Note: the PDK is modified. The flow below ran on IHP SG13G2 with a modified .lib file, in which the cells' delays, pin capacitances and power were randomly rescaled. The results are therefore not those of the original IHP SG13G2. The other PDK files (.lef, .gds, wire RC) are unchanged.

$ cat config.mk
export PLATFORM = ihp-sg13g2
export DESIGN_NAME = m2v_blkseq_flat
export DESIGN_NICKNAME = d
export VERILOG_FILES = /design/src/rtl/m2v_blkseq_if.sv /design/src/rtl/m2v_blkseq.sv /design/src/flat_wrapper.sv
export SDC_FILE = /design/constraint.sdc
export NUM_CORES = 1
export LEC_CHECK = 0
export BUFFER_PORTS_ARGS = -buffer_cell sg13g2_buf_1
export CAP_MARGIN = 10
export CORE_MARGIN = 20
export CORE_UTILIZATION = 58
export CTS_BUF_LIST = sg13g2_buf_2 sg13g2_buf_4 sg13g2_buf_8
export DETAILED_ROUTE_END_ITERATION = 16
export LIB_FILES = /design/modified/sg13g2_stdcell_typ_1p20V_25C.lib
export PLACE_DENSITY = 0.85
export REMOVE_ABC_BUFFERS = 1
export SLEW_MARGIN = 20
export SYNTH_ARGS = -nofsm -noshare
export SYNTH_HDL_FRONTEND = slang
export SYNTH_SLANG_ARGS = --single-unit
$ cat constraint.sdc
create_clock -name clk -period 1.05 [get_ports clk]
set_clock_uncertainty 0.1 [all_clocks]
set_input_delay 0.0525 -clock clk [delete_from_list [all_inputs] [get_ports clk]]
set_output_delay 0.0525 -clock clk [all_outputs]
set_load 0.02 [all_outputs]
$ cat src/rtl/m2v_blkseq_if.sv
// Handshake bundle between header parser, block sequencer, VLD and the IDCT/side-info pipeline.
// The sequencer takes the slave view; whoever feeds headers and consumes block pulses takes the master view.
interface m2v_blkseq_if;
  logic       mb_valid;
  logic [5:0] mb_pattern;
  logic       mb_intra;
  logic       pic_end;
  logic       blk_ready;
  logic       vld_done;
  logic       block_start;
  logic       vld_start;
  logic [2:0] cur_block;
  logic       mb_ready;
  logic       mb_done;
  logic       pic_done;
  logic       busy;
  logic       err_overrun;
  logic       err_timeout;

  modport slave (
    input  mb_valid, mb_pattern, mb_intra, pic_end, blk_ready, vld_done,
    output block_start, vld_start, cur_block, mb_ready, mb_done, pic_done,
           busy, err_overrun, err_timeout
  );

  modport master (
    output mb_valid, mb_pattern, mb_intra, pic_end, blk_ready, vld_done,
    input  block_start, vld_start, cur_block, mb_ready, mb_done, pic_done,
           busy, err_overrun, err_timeout
  );
endinterface

$ cat src/rtl/m2v_blkseq.sv
// MPEG-2 block sequencer: walks the 6 blocks of a macroblock, launches VLD on coded ones, flushes at picture end.
// Header to first block_start 2 cycles; each block (and the flush) stalls in a wait state while blk_ready=0.
module m2v_blkseq #(
  parameter int TMO_WIDTH = 12
) (
  input logic         clk,
  input logic         reset,
  m2v_blkseq_if.slave bus
);

  typedef enum logic [2:0] {
    IDLE,
    WAIT,
    ISSUE,
    DECODE,
    NEXT,
    FLUSH_WAIT,
    FLUSH
  } state_t;

  localparam logic [TMO_WIDTH-1:0] TMO_MAX  = '1;
  localparam logic [2:0]           LAST_BLK = 3'd5;

  state_t               state;
  state_t               state_nxt;
  logic [5:0]           pattern;
  logic [2:0]           blk_cnt;
  logic [TMO_WIDTH-1:0] wdog;
  logic                 pic_pend;
  logic                 err_overrun_q;
  logic                 err_timeout_q;
  logic                 mb_take;
  logic                 tmo_hit;

  // A header is taken in IDLE even if a flush is pending; the flush then follows the macroblock.
  assign mb_take = bus.mb_valid && (state == IDLE);
  // vld_done in the terminal-count cycle takes precedence over the timeout.
  assign tmo_hit = (state == DECODE) && !bus.vld_done && (wdog == TMO_MAX);

  always_comb begin
    state_nxt = state;
    case (state)
      IDLE: begin
        if (bus.mb_valid) begin
          state_nxt = WAIT;
        end else if (pic_pend) begin
          state_nxt = FLUSH_WAIT;
        end
      end
      WAIT: begin
        if (bus.blk_ready) begin
          state_nxt = ISSUE;
        end
      end
      ISSUE: begin
        state_nxt = pattern[5] ? DECODE : NEXT;
      end
      DECODE: begin
        if (bus.vld_done || tmo_hit) begin
          state_nxt = NEXT;
        end
      end
      NEXT: begin
        state_nxt = (blk_cnt == LAST_BLK) ? IDLE : WAIT;
      end
      FLUSH_WAIT: begin
        if (bus.blk_ready) begin
          state_nxt = FLUSH;
        end
      end
      FLUSH: begin
        state_nxt = IDLE;
      end
      default: begin
        state_nxt = IDLE;
      end
    endcase
  end

  always_ff @(posedge clk) begin
    if (reset) begin
      state <= IDLE;
    end else begin
      state <= state_nxt;
    end
  end

  always_ff @(posedge clk) begin
    if (reset) begin
      pattern <= '0;
      blk_cnt <= '0;
    end else if (mb_take) begin
      pattern <= bus.mb_intra ? 6'b111111 : bus.mb_pattern;
      blk_cnt <= '0;
    end else begin
      if (state == ISSUE) begin
        pattern <= {pattern[4:0], 1'b0};
      end
      if ((state == NEXT) && (blk_cnt != LAST_BLK)) begin
        blk_cnt <= blk_cnt + 3'd1;
      end
    end
  end

  // Holding the counter at zero outside DECODE gives a clean start on every entry.
  always_ff @(posedge clk) begin
    if (reset) begin
      wdog <= '0;
    end else if (state == DECODE) begin
      wdog <= wdog + 1'b1;
    end else begin
      wdog <= '0;
    end
  end

  // A pic_end arriving in the FLUSH cycle belongs to the next picture and is kept.
  always_ff @(posedge clk) begin
    if (reset) begin
      pic_pend <= 1'b0;
    end else if (state == FLUSH) begin
      pic_pend <= bus.pic_end;
    end else if (bus.pic_end) begin
      pic_pend <= 1'b1;
    end
  end

  always_ff @(posedge clk) begin
    if (reset) begin
      err_overrun_q <= 1'b0;
      err_timeout_q <= 1'b0;
    end else begin
      if (bus.mb_valid && (state != IDLE)) begin
        err_overrun_q <= 1'b1;
      end
      if (tmo_hit) begin
        err_timeout_q <= 1'b1;
      end
    end
  end

  assign bus.block_start = (state == ISSUE) || (state == FLUSH);
  assign bus.vld_start   = (state == ISSUE) && pattern[5];
  assign bus.cur_block   = blk_cnt;
  assign bus.mb_ready    = (state == IDLE) && !pic_pend && !bus.pic_end;
  assign bus.mb_done     = (state == NEXT) && (blk_cnt == LAST_BLK);
  assign bus.pic_done    = (state == FLUSH);
  assign bus.busy        = (state != IDLE);
  assign bus.err_overrun = err_overrun_q;
  assign bus.err_timeout = err_timeout_q;

  a_blk_range: assert property (@(posedge clk) disable iff (reset) blk_cnt <= LAST_BLK);
  a_vld_with_blk: assert property (@(posedge clk) disable iff (reset) bus.vld_start |-> bus.block_start);

endmodule
$ cat src/flat_wrapper.sv
// flat-port wrapper written by rule: the top's interface ports become plain ports
module m2v_blkseq_flat 
#(
  parameter int TMO_WIDTH = 12
)
  (clk, reset, bus_mb_valid, bus_mb_pattern, bus_mb_intra, bus_pic_end, bus_blk_ready, bus_vld_done, bus_block_start, bus_vld_start, bus_cur_block, bus_mb_ready, bus_mb_done, bus_pic_done, bus_busy, bus_err_overrun, bus_err_timeout);
  m2v_blkseq_if bus_i ();
  input logic clk;
  input logic reset;
  input wire logic [$bits(bus_i.mb_valid)-1:0] bus_mb_valid;
  input wire logic [$bits(bus_i.mb_pattern)-1:0] bus_mb_pattern;
  input wire logic [$bits(bus_i.mb_intra)-1:0] bus_mb_intra;
  input wire logic [$bits(bus_i.pic_end)-1:0] bus_pic_end;
  input wire logic [$bits(bus_i.blk_ready)-1:0] bus_blk_ready;
  input wire logic [$bits(bus_i.vld_done)-1:0] bus_vld_done;
  output wire logic [$bits(bus_i.block_start)-1:0] bus_block_start;
  output wire logic [$bits(bus_i.vld_start)-1:0] bus_vld_start;
  output wire logic [$bits(bus_i.cur_block)-1:0] bus_cur_block;
  output wire logic [$bits(bus_i.mb_ready)-1:0] bus_mb_ready;
  output wire logic [$bits(bus_i.mb_done)-1:0] bus_mb_done;
  output wire logic [$bits(bus_i.pic_done)-1:0] bus_pic_done;
  output wire logic [$bits(bus_i.busy)-1:0] bus_busy;
  output wire logic [$bits(bus_i.err_overrun)-1:0] bus_err_overrun;
  output wire logic [$bits(bus_i.err_timeout)-1:0] bus_err_timeout;
  assign bus_i.mb_valid = bus_mb_valid;
  assign bus_i.mb_pattern = bus_mb_pattern;
  assign bus_i.mb_intra = bus_mb_intra;
  assign bus_i.pic_end = bus_pic_end;
  assign bus_i.blk_ready = bus_blk_ready;
  assign bus_i.vld_done = bus_vld_done;
  assign bus_block_start = bus_i.block_start;
  assign bus_vld_start = bus_i.vld_start;
  assign bus_cur_block = bus_i.cur_block;
  assign bus_mb_ready = bus_i.mb_ready;
  assign bus_mb_done = bus_i.mb_done;
  assign bus_pic_done = bus_i.pic_done;
  assign bus_busy = bus_i.busy;
  assign bus_err_overrun = bus_i.err_overrun;
  assign bus_err_timeout = bus_i.err_timeout;
  m2v_blkseq #(.TMO_WIDTH(TMO_WIDTH)) u_core (.clk(clk), .reset(reset), .bus(bus_i));
endmodule
$ cat ihp-sg13g2_excerpts/config.mk
# Some lines of ihp-sg13g2/config.mk
# A value set with ?= is a default, which the design's own settings replace.
export DONT_USE_CELLS += \
sg13g2_lgcp_1 \
sg13g2_sighold \
sg13g2_slgcp_1 \
sg13g2_dfrbp_2
export IO_PLACER_V ?= Metal2
export IO_PLACER_H ?= Metal3
export MIN_ROUTING_LAYER    ?= Metal2
export MAX_ROUTING_LAYER    ?= Metal5
$ cat ihp-sg13g2_excerpts/tech.lef
# Some lines of ihp-sg13g2/lef/sg13g2_tech.lef
LAYER Metal1
  TYPE ROUTING ;
  DIRECTION HORIZONTAL ;
  PITCH 0.42 ;
  WIDTH 0.16 ;
END Metal1
LAYER Metal2
  TYPE ROUTING ;
  DIRECTION VERTICAL ;
  PITCH 0.48 ;
  WIDTH 0.20 ;
END Metal2
LAYER Metal3
  TYPE ROUTING ;
  DIRECTION HORIZONTAL ;
  PITCH 0.42 ;
  WIDTH 0.20 ;
END Metal3
LAYER Metal4
  TYPE ROUTING ;
  DIRECTION VERTICAL ;
  PITCH 0.48 ;
  WIDTH 0.20 ;
END Metal4
LAYER Metal5
  TYPE ROUTING ;
  DIRECTION HORIZONTAL ;
  PITCH 0.42 ;
  WIDTH 0.20 ;
END Metal5
# Some lines of ihp-sg13g2/lef/sg13g2_stdcell.lef
SITE CoreSite
  CLASS CORE ;
  SIZE 0.48 BY 3.78 ;
END CoreSite
$ cat ihp-sg13g2_excerpts/setRC.tcl
# Some lines of ihp-sg13g2/setRC.tcl
# Resistance in kohm and capacitance in pF, per um of wire. Final timing uses extracted values instead.
set_layer_rc -layer Metal2 -resistance 2.53519E-03 -capacitance 1.69121E-04
set_layer_rc -layer Metal3 -resistance 1.54329E-03 -capacitance 1.82832E-04
set_layer_rc -layer Metal4 -resistance 6.31424E-04 -capacitance 1.66454E-04
set_layer_rc -layer Metal5 -resistance 6.84051E-04 -capacitance 8.57431E-05
set_wire_rc -signal -resistance 2.07259E-03 -capacitance 1.73072E-04
set_wire_rc -clock -resistance 2.48603E-03 -capacitance 1.44812E-04
$ cat ihp-sg13g2_excerpts/modified/cells.lib
/* modified .lib (not the original values) */
/* Excerpt of the modified library that the flow read. Cells: for some kinds of gate, the type with
   the most instances after synthesis. It also covers part of the worst setup path after synthesis.
   Some of that path's arcs have their delay table, with only the index points near the path's slews
   and loads. Further tables are examples, with their first few index points only. Everything else
   is left out. */
/* /design/modified/sg13g2_stdcell_typ_1p20V_25C.lib (modified) */
library (sg13g2_stdcell_typ_1p20V_25C) {
  delay_model : table_lookup;
  capacitive_load_unit (1,pf);
  leakage_power_unit : "1pW";
  time_unit : "1ns";
  voltage_unit : "1V";
  input_threshold_pct_fall : 50;
  input_threshold_pct_rise : 50;
  nom_voltage : 1.2;
  output_threshold_pct_fall : 50;
  output_threshold_pct_rise : 50;
  slew_lower_threshold_pct_fall : 20;
  slew_lower_threshold_pct_rise : 20;
  slew_upper_threshold_pct_fall : 80;
  slew_upper_threshold_pct_rise : 80;
  power_lut_template (POWER_7x7ds1) {
    variable_1 : input_transition_time;
    variable_2 : total_output_net_capacitance;
  }
  lu_table_template (TIMING_DELAY_7x7ds1) {
    variable_1 : input_net_transition;
    variable_2 : total_output_net_capacitance;
  }
  power_lut_template (passive_POWER_7x1ds1) {
    variable_1 : input_transition_time;
  }
  cell (sg13g2_a21oi_1) {
    area : 9.072;
    cell_leakage_power : 151.11;
    pin (Y) {
      direction : "output";
      function : "!((A1*A2)+B1)";
      timing () {
        related_pin : "A1";
        timing_sense : negative_unate;
        timing_type : combinational;
        cell_rise (TIMING_DELAY_7x7ds1) {
          index_1 ("0.0186, 0.0966, 0.174");
          index_2 ("0.001, 0.0234, 0.039");
          values ( \
            "0.0328371, 0.125092, 0.188115", \
            "0.0508535, 0.147813, 0.211133", \
            "0.0607156, 0.166916, 0.231042" \
          );
        }
      }
    }
    pin (A1) {
      direction : "input";
      capacitance : 0.00325503;
      rise_capacitance : 0.00322479;
      fall_capacitance : 0.00328527;
    }
    pin (A2) {
      direction : "input";
      capacitance : 0.00329345;
      rise_capacitance : 0.00334349;
      fall_capacitance : 0.00324341;
    }
    pin (B1) {
      direction : "input";
      capacitance : 0.00310855;
      rise_capacitance : 0.0031847;
      fall_capacitance : 0.00303241;
    }
  }
  cell (sg13g2_and3_1) {
    area : 12.7008;
    cell_leakage_power : 202.394;
    pin (X) {
      direction : "output";
      function : "(A*B*C)";
      timing () {
        related_pin : "B";
        timing_sense : positive_unate;
        timing_type : combinational;
        cell_rise (TIMING_DELAY_7x7ds1) {
          index_1 ("0.0186, 0.0966");
          index_2 ("0.001, 0.0234");
          values ( \
            "0.0792838, 0.139658", \
            "0.103825, 0.164775" \
          );
        }
      }
    }
    pin (A) {
      direction : "input";
      capacitance : 0.00256108;
      rise_capacitance : 0.00255389;
      fall_capacitance : 0.00256826;
    }
    pin (B) {
      direction : "input";
      capacitance : 0.00253955;
      rise_capacitance : 0.0025821;
      fall_capacitance : 0.00249701;
    }
    pin (C) {
      direction : "input";
      capacitance : 0.0025477;
      rise_capacitance : 0.00260238;
      fall_capacitance : 0.00249303;
    }
  }
  cell (sg13g2_buf_4) {
    area : 14.5152;
    cell_leakage_power : 452.054;
    pin (X) {
      direction : "output";
      function : "A";
      timing () {
        related_pin : "A";
        timing_sense : positive_unate;
        timing_type : combinational;
        cell_fall (TIMING_DELAY_7x7ds1) {
          index_1 ("0.0186, 0.0966");
          index_2 ("0.001, 0.0936");
          values ( \
            "0.057449, 0.116514", \
            "0.0918575, 0.151851" \
          );
        }
      }
    }
    pin (A) {
      direction : "input";
      capacitance : 0.00307278;
      rise_capacitance : 0.00320314;
      fall_capacitance : 0.00294244;
    }
  }
  cell (sg13g2_dfrbpq_1) {
    area : 48.9888;
    cell_leakage_power : 980.191;
    pin (Q) {
      direction : "output";
      function : "IQ";
      timing () {
        related_pin : "CLK";
        timing_sense : non_unate;
        timing_type : rising_edge;
        cell_rise (TIMING_DELAY_7x7ds1) {
          index_1 ("0.0186, 0.0966, 0.174");
          index_2 ("0.001, 0.0234, 0.039");
          values ( \
            "0.123486, 0.175029, 0.209249", \
            "0.153168, 0.205165, 0.239476", \
            "0.173446, 0.225348, 0.25965" \
          );
        }
      }
    }
    pin (CLK) {
      direction : "input";
      capacitance : 0.00329592;
      rise_capacitance : 0.00353353;
      fall_capacitance : 0.00301871;
      internal_power () {
        rise_power (passive_POWER_7x1ds1) {
          index_1 ("0.0186, 0.0966");
          values ( \
            "0.0169016, 0.0163106" \
          );
        }
      }
    }
    pin (D) {
      direction : "input";
      capacitance : 0.00168935;
      rise_capacitance : 0.00167734;
      fall_capacitance : 0.00170137;
    }
    pin (RESET_B) {
      direction : "input";
      capacitance : 0.00605313;
      rise_capacitance : 0.00606494;
      fall_capacitance : 0.00604327;
    }
    ff (IQ,IQN) {
      clear : "RESET_B'";
      clocked_on : "CLK";
      next_state : "D";
    }
  }
  cell (sg13g2_inv_1) {
    area : 5.4432;
    cell_leakage_power : 150.578;
    pin (Y) {
      direction : "output";
      function : "!(A)";
      timing () {
        related_pin : "A";
        timing_sense : negative_unate;
        timing_type : combinational;
        cell_rise (TIMING_DELAY_7x7ds1) {
          index_1 ("0.0186, 0.0966");
          index_2 ("0.001, 0.0234, 0.039");
          values ( \
            "0.0125445, 0.0517871, 0.0781636", \
            "0.0242984, 0.0777012, 0.105129" \
          );
        }
      }
    }
    pin (A) {
      direction : "input";
      capacitance : 0.0030395;
      rise_capacitance : 0.00309435;
      fall_capacitance : 0.00298465;
    }
  }
  cell (sg13g2_nand3_1) {
    area : 9.072;
    cell_leakage_power : 122.059;
    pin (Y) {
      direction : "output";
      function : "!(A*B*C)";
      internal_power () {
        related_pin : "C";
        rise_power (POWER_7x7ds1) {
          index_1 ("0.0186, 0.0966");
          index_2 ("0.001, 0.0234, 0.039");
          values ( \
            "0.00256121, 0.00257419, 0.00253104", \
            "0.00233, 0.00245799, 0.00245168" \
          );
        }
      }
    }
    pin (A) {
      direction : "input";
      capacitance : 0.00230382;
      rise_capacitance : 0.00233259;
      fall_capacitance : 0.00227504;
    }
    pin (B) {
      direction : "input";
      capacitance : 0.00240759;
      rise_capacitance : 0.00249193;
      fall_capacitance : 0.00232326;
    }
    pin (C) {
      direction : "input";
      capacitance : 0.00238334;
      rise_capacitance : 0.0024802;
      fall_capacitance : 0.00228647;
    }
  }
  cell (sg13g2_nand4_1) {
    area : 10.8864;
    pin (Y) {
      direction : "output";
      function : "!(A*B*C*D)";
      timing () {
        related_pin : "C";
        timing_sense : negative_unate;
        timing_type : combinational;
        cell_fall (TIMING_DELAY_7x7ds1) {
          index_1 ("0.0186, 0.0966, 0.174");
          index_2 ("0.001, 0.0234");
          values ( \
            "0.0799816, 0.259685", \
            "0.105888, 0.289973", \
            "0.123991, 0.316302" \
          );
        }
      }
    }
    pin (A) {
      direction : "input";
      capacitance : 0.00229682;
      rise_capacitance : 0.00232198;
      fall_capacitance : 0.00227166;
    }
    pin (B) {
      direction : "input";
      capacitance : 0.00240827;
      rise_capacitance : 0.00248558;
      fall_capacitance : 0.00233095;
    }
    pin (C) {
      direction : "input";
      capacitance : 0.00242326;
      rise_capacitance : 0.00251074;
      fall_capacitance : 0.00233578;
    }
    pin (D) {
      direction : "input";
      capacitance : 0.00239947;
      rise_capacitance : 0.00249702;
      fall_capacitance : 0.00230194;
    }
  }
  cell (sg13g2_nor2_1) {
    area : 7.2576;
    cell_leakage_power : 195.699;
    pin (Y) {
      direction : "output";
      function : "!(A+B)";
      internal_power () {
        related_pin : "B";
        rise_power (POWER_7x7ds1) {
          index_1 ("0.0186, 0.0966");
          index_2 ("0.001, 0.0234, 0.039");
          values ( \
            "0.0027482, 0.00326222, 0.00326531", \
            "0.00264557, 0.00295059, 0.00299429" \
          );
        }
      }
    }
    pin (A) {
      direction : "input";
      capacitance : 0.00288865;
      rise_capacitance : 0.00286157;
      fall_capacitance : 0.00291572;
    }
    pin (B) {
      direction : "input";
      capacitance : 0.00277311;
      rise_capacitance : 0.00284313;
      fall_capacitance : 0.00270307;
    }
  }
  cell (sg13g2_nor4_2) {
    area : 21.7728;
    pin (Y) {
      direction : "output";
      function : "!(A+B+C+D)";
      timing () {
        related_pin : "B";
        timing_sense : negative_unate;
        timing_type : combinational;
        cell_rise (TIMING_DELAY_7x7ds1) {
          index_1 ("0.0186, 0.0966");
          index_2 ("0.001, 0.0468");
          values ( \
            "0.0606491, 0.217289", \
            "0.07511, 0.232508" \
          );
        }
      }
    }
    pin (A) {
      direction : "input";
      capacitance : 0.00547094;
      rise_capacitance : 0.00540773;
      fall_capacitance : 0.00553413;
    }
    pin (B) {
      direction : "input";
      capacitance : 0.0054313;
      rise_capacitance : 0.00541482;
      fall_capacitance : 0.00544778;
    }
    pin (C) {
      direction : "input";
      capacitance : 0.00538846;
      rise_capacitance : 0.00541514;
      fall_capacitance : 0.00536177;
    }
    pin (D) {
      direction : "input";
      capacitance : 0.00525727;
      rise_capacitance : 0.00543275;
      fall_capacitance : 0.0050818;
    }
  }
  cell (sg13g2_o21ai_1) {
    area : 9.072;
    cell_leakage_power : 298.87;
    pin (Y) {
      direction : "output";
      function : "!((A1+A2)*B1)";
      timing () {
        related_pin : "A1";
        timing_sense : negative_unate;
        timing_type : combinational;
        cell_rise (TIMING_DELAY_7x7ds1) {
          index_1 ("0.0186, 0.0966");
          index_2 ("0.001, 0.0234");
          values ( \
            "0.0581521, 0.194555", \
            "0.082953, 0.222748" \
          );
        }
      }
    }
    pin (A1) {
      direction : "input";
      capacitance : 0.00276467;
      rise_capacitance : 0.00284063;
      fall_capacitance : 0.00268871;
    }
    pin (A2) {
      direction : "input";
      capacitance : 0.00273929;
      rise_capacitance : 0.00289258;
      fall_capacitance : 0.002586;
    }
    pin (B1) {
      direction : "input";
      capacitance : 0.0026319;
      rise_capacitance : 0.00270569;
      fall_capacitance : 0.0025581;
    }
  }
  cell (sg13g2_or4_1) {
    area : 14.5152;
    cell_leakage_power : 281.727;
    pin (X) {
      direction : "output";
      function : "(A+B+C+D)";
      timing () {
        related_pin : "A";
        timing_sense : positive_unate;
        timing_type : combinational;
        cell_rise (TIMING_DELAY_7x7ds1) {
          index_1 ("0.0186, 0.0966");
          index_2 ("0.001, 0.0234, 0.039");
          values ( \
            "0.0466095, 0.0946618, 0.125149", \
            "0.0763347, 0.124281, 0.154779" \
          );
        }
      }
    }
    pin (A) {
      direction : "input";
      capacitance : 0.00217379;
      rise_capacitance : 0.00218486;
      fall_capacitance : 0.00216273;
    }
    pin (B) {
      direction : "input";
      capacitance : 0.00209761;
      rise_capacitance : 0.00212709;
      fall_capacitance : 0.00206813;
    }
    pin (C) {
      direction : "input";
      capacitance : 0.00207009;
      rise_capacitance : 0.00211291;
      fall_capacitance : 0.00202727;
    }
    pin (D) {
      direction : "input";
      capacitance : 0.00200112;
      rise_capacitance : 0.00208872;
      fall_capacitance : 0.00191353;
    }
  }
  cell (sg13g2_tiehi) {
    area : 7.2576;
    cell_leakage_power : 164.908;
    pin (L_HI) {
      direction : "output";
      function : "1";
    }
  }
  cell (sg13g2_xnor2_1) {
    area : 14.5152;
    cell_leakage_power : 490.813;
    pin (Y) {
      direction : "output";
      function : "!(A^B)";
      timing () {
        related_pin : "A";
        timing_sense : non_unate;
        timing_type : combinational;
        cell_rise (TIMING_DELAY_7x7ds1) {
          index_1 ("0.0186, 0.0966, 0.174");
          index_2 ("0.001, 0.0234, 0.039");
          values ( \
            "0.0538521, 0.184551, 0.273584", \
            "0.0811184, 0.216397, 0.30579", \
            "0.0980567, 0.243903, 0.334069" \
          );
        }
      }
    }
    pin (A) {
      direction : "input";
      capacitance : 0.00528448;
      rise_capacitance : 0.00531568;
      fall_capacitance : 0.00525328;
    }
    pin (B) {
      direction : "input";
      capacitance : 0.00478301;
      rise_capacitance : 0.00480303;
      fall_capacitance : 0.00476299;
    }
  }
}
(results with the modified .lib)
; After elaboration in Yosys (flattened, before gate mapping)
; Cells that the tools add are included.
[totals]
reg_bits = 27
word_cells = 57
[classes]
addsub = 2
eq_ne = 13
muxes = 13
bitwise = 1
reduce_logical = 21
[ops]
columns = cell, count
row1 = 3-bit 2-to-1 mux, 6
row2 = 6-bit 2-to-1 mux, 3
row3 = 3-bit one-hot mux with 6 select lines, 1
row4 = "12-bit by 1-bit adder with 12-bit output, second input constant", 1
row5 = "12-bit equality test, second input constant", 1
row6 = "3-bit equality test, second input constant", 4
row7 = 1-bit logical AND, 9
row8 = "3-bit by 2-bit equality test with 1-bit output, second input constant", 2
row9 = "2-bit inequality test, second input constant", 2
row10 = 4-bit AND reduction, 1
row11 = 2-bit nonzero test, 2
row12 = 2-bit OR reduction, 2
row13 = "3-bit by 1-bit adder with 3-bit output, second input constant", 1
row14 = "3-bit by 1-bit equality test with 1-bit output, second input constant", 1
row15 = 1-bit zero test, 3
row16 = 3-bit zero test, 1
row17 = 1-bit 2-to-1 mux, 3
row18 = "3-bit by 2-bit inequality test with 1-bit output, second input constant", 1
row19 = "3-bit inequality test, second input constant", 1
row20 = 3-bit nonzero test, 1
row21 = 1-bit logical OR, 2
row22 = "2-bit by 1-bit inequality test with 1-bit output, second input constant", 1
row23 = 1-bit NOT, 1

; Logic depth before layout (Yosys ltp)
[depth]
ltp_word = 6
mapped_depth = 6
mapped_depth_nobuf = 4

; Worst setup path after synthesis
; No wires, ideal clock.
[synth_path]
path_type = register to register
from = register u_core.wdog[2]
to = register u_core.state[2]
setup_time_ns = 0.092
arrival_time_ns = 0.611
required_time_ns = 0.858
setup_slack_ns = 0.247
stages_incl_launch_ff = 6
n_path_buf = 1
cell_sequence = dfrbpq_1 > nand4_1 > buf_4 > nor4_2 > nand2b_1 > and3_1
[synth_via]
elab_chain_len = 5
[synth_lines]
columns = item, line
row1 = from (decl), m2v_blkseq.sv:28  ; logic [TMO_WIDTH-1:0] wdog;
row2 = from (signal assigned), m2v_blkseq.sv:110  ; wdog <= wdog + 1'b1;
row3 = 12-bit equality test, m2v_blkseq.sv:38  ; assign tmo_hit = (state == DECODE) && !bus.vld_done && (wdog == TMO_MAX);
row4 = 1-bit logical AND, m2v_blkseq.sv:38
row5 = 1-bit logical OR, m2v_blkseq.sv:59  ; if (bus.vld_done || tmo_hit) begin
row6 = 2-bit by 1-bit inequality test with 1-bit output (no line), --
row7 = 4-bit AND reduction (no line), --
row8 = to (signal assigned), m2v_blkseq.sv:84  ; state <= state_nxt;
row9 = to (decl), m2v_blkseq.sv:24  ; state_t state;
; No other way between the ends.
; A chain may end at the register's enable or synchronous reset.

; Worst setup path in the final report
[layout_path]
from = register u_core.state[2]
to = output port bus_mb_done
[layout_via]
elab_chain_len = 2
[layout_lines]
columns = item, line
row1 = 3-bit equality test, m2v_blkseq.sv:145  ; assign bus.mb_done = (state == NEXT) && (blk_cnt == LAST_BLK);
row2 = 1-bit logical AND, m2v_blkseq.sv:145
row3 = to (decl), flat_wrapper.sv:20  ; output wire logic [$bits(bus_i.mb_done)-1:0] bus_mb_done;
; No other way between the ends.

; The excerpt's cells in the synthesized netlist
[synth_cells_by_type]
columns = cell, count, total_area_um2
row1 = dfrbpq_1, 27, 1322.7
row2 = nor2_1, 25, 181.4
row3 = nand3_1, 14, 127.0
row4 = o21ai_1, 14, 127.0
row5 = inv_1, 9, 49.0
row6 = a21oi_1, 8, 72.6
row7 = xnor2_1, 7, 101.6
row8 = buf_4, 3, 43.5
row9 = and3_1, 3, 38.1
row10 = nand4_1, 3, 32.7
row11 = nor4_2, 1, 21.8
row12 = or4_1, 1, 14.5
row13 = tiehi, 1, 7.3
row14 = types not in the excerpt (18), 46, 549.8
row15 = total, 162, 2688.9

; Slew, load and delay along the worst setup path after synthesis
; No wires, ideal clock.
[synth_launch]
path_type = register to register
launch_clock_arrival_ns = 0.0000
[synth_arcs]
columns = cell, arc, edge_in_out, input_slew_ns, load_cap_pF, cell_delay_ns, t_out_ns
row1 = dfrbpq_1, CLK->Q, rise->rise, 0.0000, 0.0130, 0.1440, 0.1440
row2 = nand4_1, C->Y, rise->fall, 0.0500, 0.0029, 0.1061, 0.2501
row3 = buf_4, A->X, fall->fall, 0.0782, 0.0199, 0.0959, 0.3461
row4 = nor4_2, B->Y, fall->rise, 0.0294, 0.0052, 0.0769, 0.4230
row5 = nand2b_1, A_N->Y, rise->rise, 0.0667, 0.0090, 0.0970, 0.5200
row6 = and3_1, B->X, rise->rise, 0.0504, 0.0017, 0.0911, 0.6111
[synth_path_end]
arrival_time_ns = 0.6111
required_time_ns = 0.8580
setup_slack_ns = 0.2469

(results with the modified .lib)
==> metrics.csv <==
stage,metric,value,unit
finish,final_cell_area,0.00311,mm2
worst_setup_path,critical_path_class,reg -> out,
detailed_routing,metal4RoutedLength,304,um
sta,timing.final.setup_violations,0,
clocking,cts_buffer_depth,2,
synthesis,post_synth_main_area_contributors,"dfrbpq_1 49%, nor2_1 6.7%, nand3_1 4.7%, o21ai_1 4.7%, xnor2_1 3.8%",
grt,grt_pass1_wl,7850,um
synthesis,ys_ff_latch,27,
clocking,cts_repair_resize_count,0,
power_and_ir_drop,p_total,3.51,mW
worst_setup_path,crit_arrival,860,ps
finish,multiInputGateArea,0.00115,mm2
worst_setup_path,cpMaxStageDelayCell,dfrbpq_1,
finish,final_nets,238,
synthesis,share_of_synthesized_area_occupied_by_flip_flops_and_latches,49.2,%
grt,gr-total-overflow,0,
worst_setup_path,critical_path.n_buffers_inverters,2,
power_and_ir_drop,p_leak,228,nW
job,cap_violations,0,
synthesis,count_of_distinct_cell_types_in_the_synthesized_netlist,31,
clocking,cts_max_level,2,
synthesis,synthFlopType,dfrbpq_1,
worst_setup_path,startpoint_type,flip-flop,
clocking,tritoncts_clock_tree,built,
detailed_routing,detail_route.iter0.violations,72,
placement,place.gp.congestion,0.522,
sta,finalMaxSlewViolations,0,
die,design.portCount,24,
detailed_routing,route.final.wire_length,4760,um
sta,final_min_period_over_clock_period,96.3,%
grt,antenna_found_initial,0,
placement,dpl.hpwl,3760,um
die,floorplan_die_height,108,um
sta,drv_fanout,0,
synthesis,syn_area_per_cell,16.6,um2
clocking,clkTransAtPathRegs,80,ps
sta,tightest_slew,242,ps
die,start_util,61.8,%
sta,achievable-frequency,989,MHz
synthesis,post_synth_inst_count,162,
die,floorplan.die.width,108,um
worst_setup_path,required,900,ps
die,well_taps,0,
detailed_routing,detailroute.wirelength.metal3,1700,um
finish,filler_cell_count,209,
status,status,"complete, no violations",
worst_setup_path,critical_path.most_common_cell,buf_1,
worst_setup_path,r2r_setup_slack,90,ps
synthesis,synth.cells.most_frequent,"27 x dfrbpq_1, 25 x nor2_1, 14 x nand3_1, 14 x o21ai_1, 9 x inv_1",
clocking,ctsRootBufferMaster,buf_2,
die,num_rows,17,
power_and_ir_drop,max-vdd-ir-drop,11300,uV
finish,fin_util,71.5,%
sta,min_period,1010,ps
detailed_routing,firstDrtPassIters,4,
detailed_routing,wl_per_cell,21.3,um
clocking,cts_sinks,27,
synthesis,yosysTopAreaCell,dfrbpq_1,
detailed_routing,post-route-drc-count,0,
placement,numPortBuffers,23,
finish,register_area,0.00132,mm2
die,die_area,0.0117,mm2
detailed_routing,route.detailed.vias_per_inst,5.66,
clocking,clkLatencyLatePin,190,ps
synthesis,post-synth-top-count-cell,dfrbpq_1,
grt,grt_start_max_net_pins,9,
worst_setup_path,critical_path_cell_by_cell,"buf_1, nand3_1, nor2_1, buf_1",
finish,antenna_cells_inserted,0,
worst_setup_path,cp_top_family,buffers and inverters,
sta,fin_hold_ws,14.5,ps
sta,hold_viol_final,0,
power_and_ir_drop,power_per_cell_area,1130,mW/mm2
synthesis,synth_largest_type_area_fraction,49.2,%
placement,placedInstanceArea,0.00296,mm2
worst_setup_path,worst_path_largest_cell_delay,210,ps
finish,areaGrowthSynthToFinish,15.6,%
hold_path,hold_path_class,in -> reg,
detailed_routing,ant_nets,0,
synthesis,yosys_warnings,1,
sta,timing.slew.headroom,90.3,%
worst_setup_path,critical_path.endpoint_type,primary output,
detailed_routing,route.vias.total,1267,
worst_setup_path,path_max_fanout,7,
clocking,cts-buffers-inserted,5,
grt,number_of_global_route_vias_before_repair,1258,
finish,post_route_cells_drive_above_1_share,4.46,%
grt,grtUsageTotal,6.02,%
detailed_routing,detail_route.wirelength.metal2,2760,um
die,core_footprint,0.00435,mm2
synthesis,synth.cell_area,0.00269,mm2
through the flow:
| step | setup TNS, ps | setup WS (ps) | std cells |
|---|---|---|---|
| global placement | 0 | 186 | 212 |
| detailed placement | 0 | 125 | 212 |
| floorplan | 0 | 175 | 179 |
| finish | 0 | 38.8 | 224 |
| global route | -34.6 | -34.6 | 224 |
| CTS | 0 | 44.3 | 223 |
sequential cells by signal, indices dropped and copies added (netlist names):
signal,count
u_core.bus.cur_block,3
u_core.bus.err_overrun,1
u_core.bus.err_timeout,1
u_core.pattern,6
u_core.pic_pend,1
u_core.state,3
u_core.wdog,12
power by group:
| group | internal (mW) | switching, mW |
|---|---|---|
| Combinational | 0.311 | 0.366 |
| Sequential | 2.38 | 0.0837 |
| Clock | 0.140 | 0.226 |
per-layer routing:
metal   global-route usage (%)  up-vias  part of all wire, %
Metal1                       -      670                    -
Metal4                   0.610        0                  6.4
Metal2                    17.3      540                   58
Metal3                    7.59       57                   36
Metal5                       0        -                    0
placed cells by master, fill, tap and decap left out:
cell type | Yosys | routed
buf_4 | 3 | 1
or4_1 | 1 | 1
inv_1 | 9 | 9
nand4_1 | 3 | 3
buf_1 | 3 | 34
nor4_1 | 3 | 3
tiehi | 1 | 27
nand3_1 | 14 | 14
xor2_1 | 6 | 6
nor2_2 | 1 | 1
a21oi_1 | 8 | 8
buf_2 | 0 | 5
nor4_2 | 1 | 1
nor3_1 | 6 | 6
or3_1 | 1 | 1
nand2b_1 | 4 | 4
dlygate4sd3_1 | 0 | 5
nand3b_1 | 2 | 2
nand2b_2 | 1 | 1
nor2b_1 | 2 | 2
and2_1 | 1 | 1
xnor2_1 | 7 | 7
or2_1 | 1 | 1
and4_1 | 2 | 2
and3_1 | 3 | 3
nand2_1 | 7 | 7
a221oi_1 | 2 | 2
dfrbpq_1 | 27 | 27
nor3_2 | 1 | 1
o21ai_1 | 14 | 14
nor2_1 | 25 | 25
worst register-to-register path, delay by kind of cell (launching register included):
kind | cells | stage delay, ps
flip-flops | 1 | 210
AND/OR/NAND/NOR | 2 | 230
buffers and inverters | 2 | 250
AO/OA/AOI/OAI | 1 | 80
layout make-up:
type	count	share of cell area [%]
Tie cell	27	6.30
Sequential cell	27	42.6
Timing Repair Buffer	39	10.6
Multi-Input combinational cell	116	37.1
Inverter	9	1.58
Clock buffer	6	1.93
cells by family after synthesis:
group | count (synthesis) | synth area share [%]
XOR/XNOR | 13 | 7.02
other | 1 | 0.270
AO/OA/AOI/OAI | 24 | 8.50
buffers and inverters | 18 | 7.69
flip-flops | 27 | 49.2
AND/OR/NAND/NOR | 79 | 27.3
worst paths after layout:
path	startpoint	endpoint	cells past startpoint
hold reg to reg	u_core.bus.err_overrun	u_core.bus.err_overrun	2
setup reg to reg	u_core.state[2]	u_core.bus.cur_block[1]	5
setup / recovery	u_core.state[2]	bus_mb_done	4
hold / removal	bus_mb_pattern[4]	u_core.pattern[4]	5
timing repair:
action | CTS | global route
setup endpoints to repair | 0 | 1
hold buffers | 5 | 0
endpoints found under the hold margin | 9 | 0
setup buffers | 0 | 1
No activity file was read; power rests on OpenSTA's default activity.
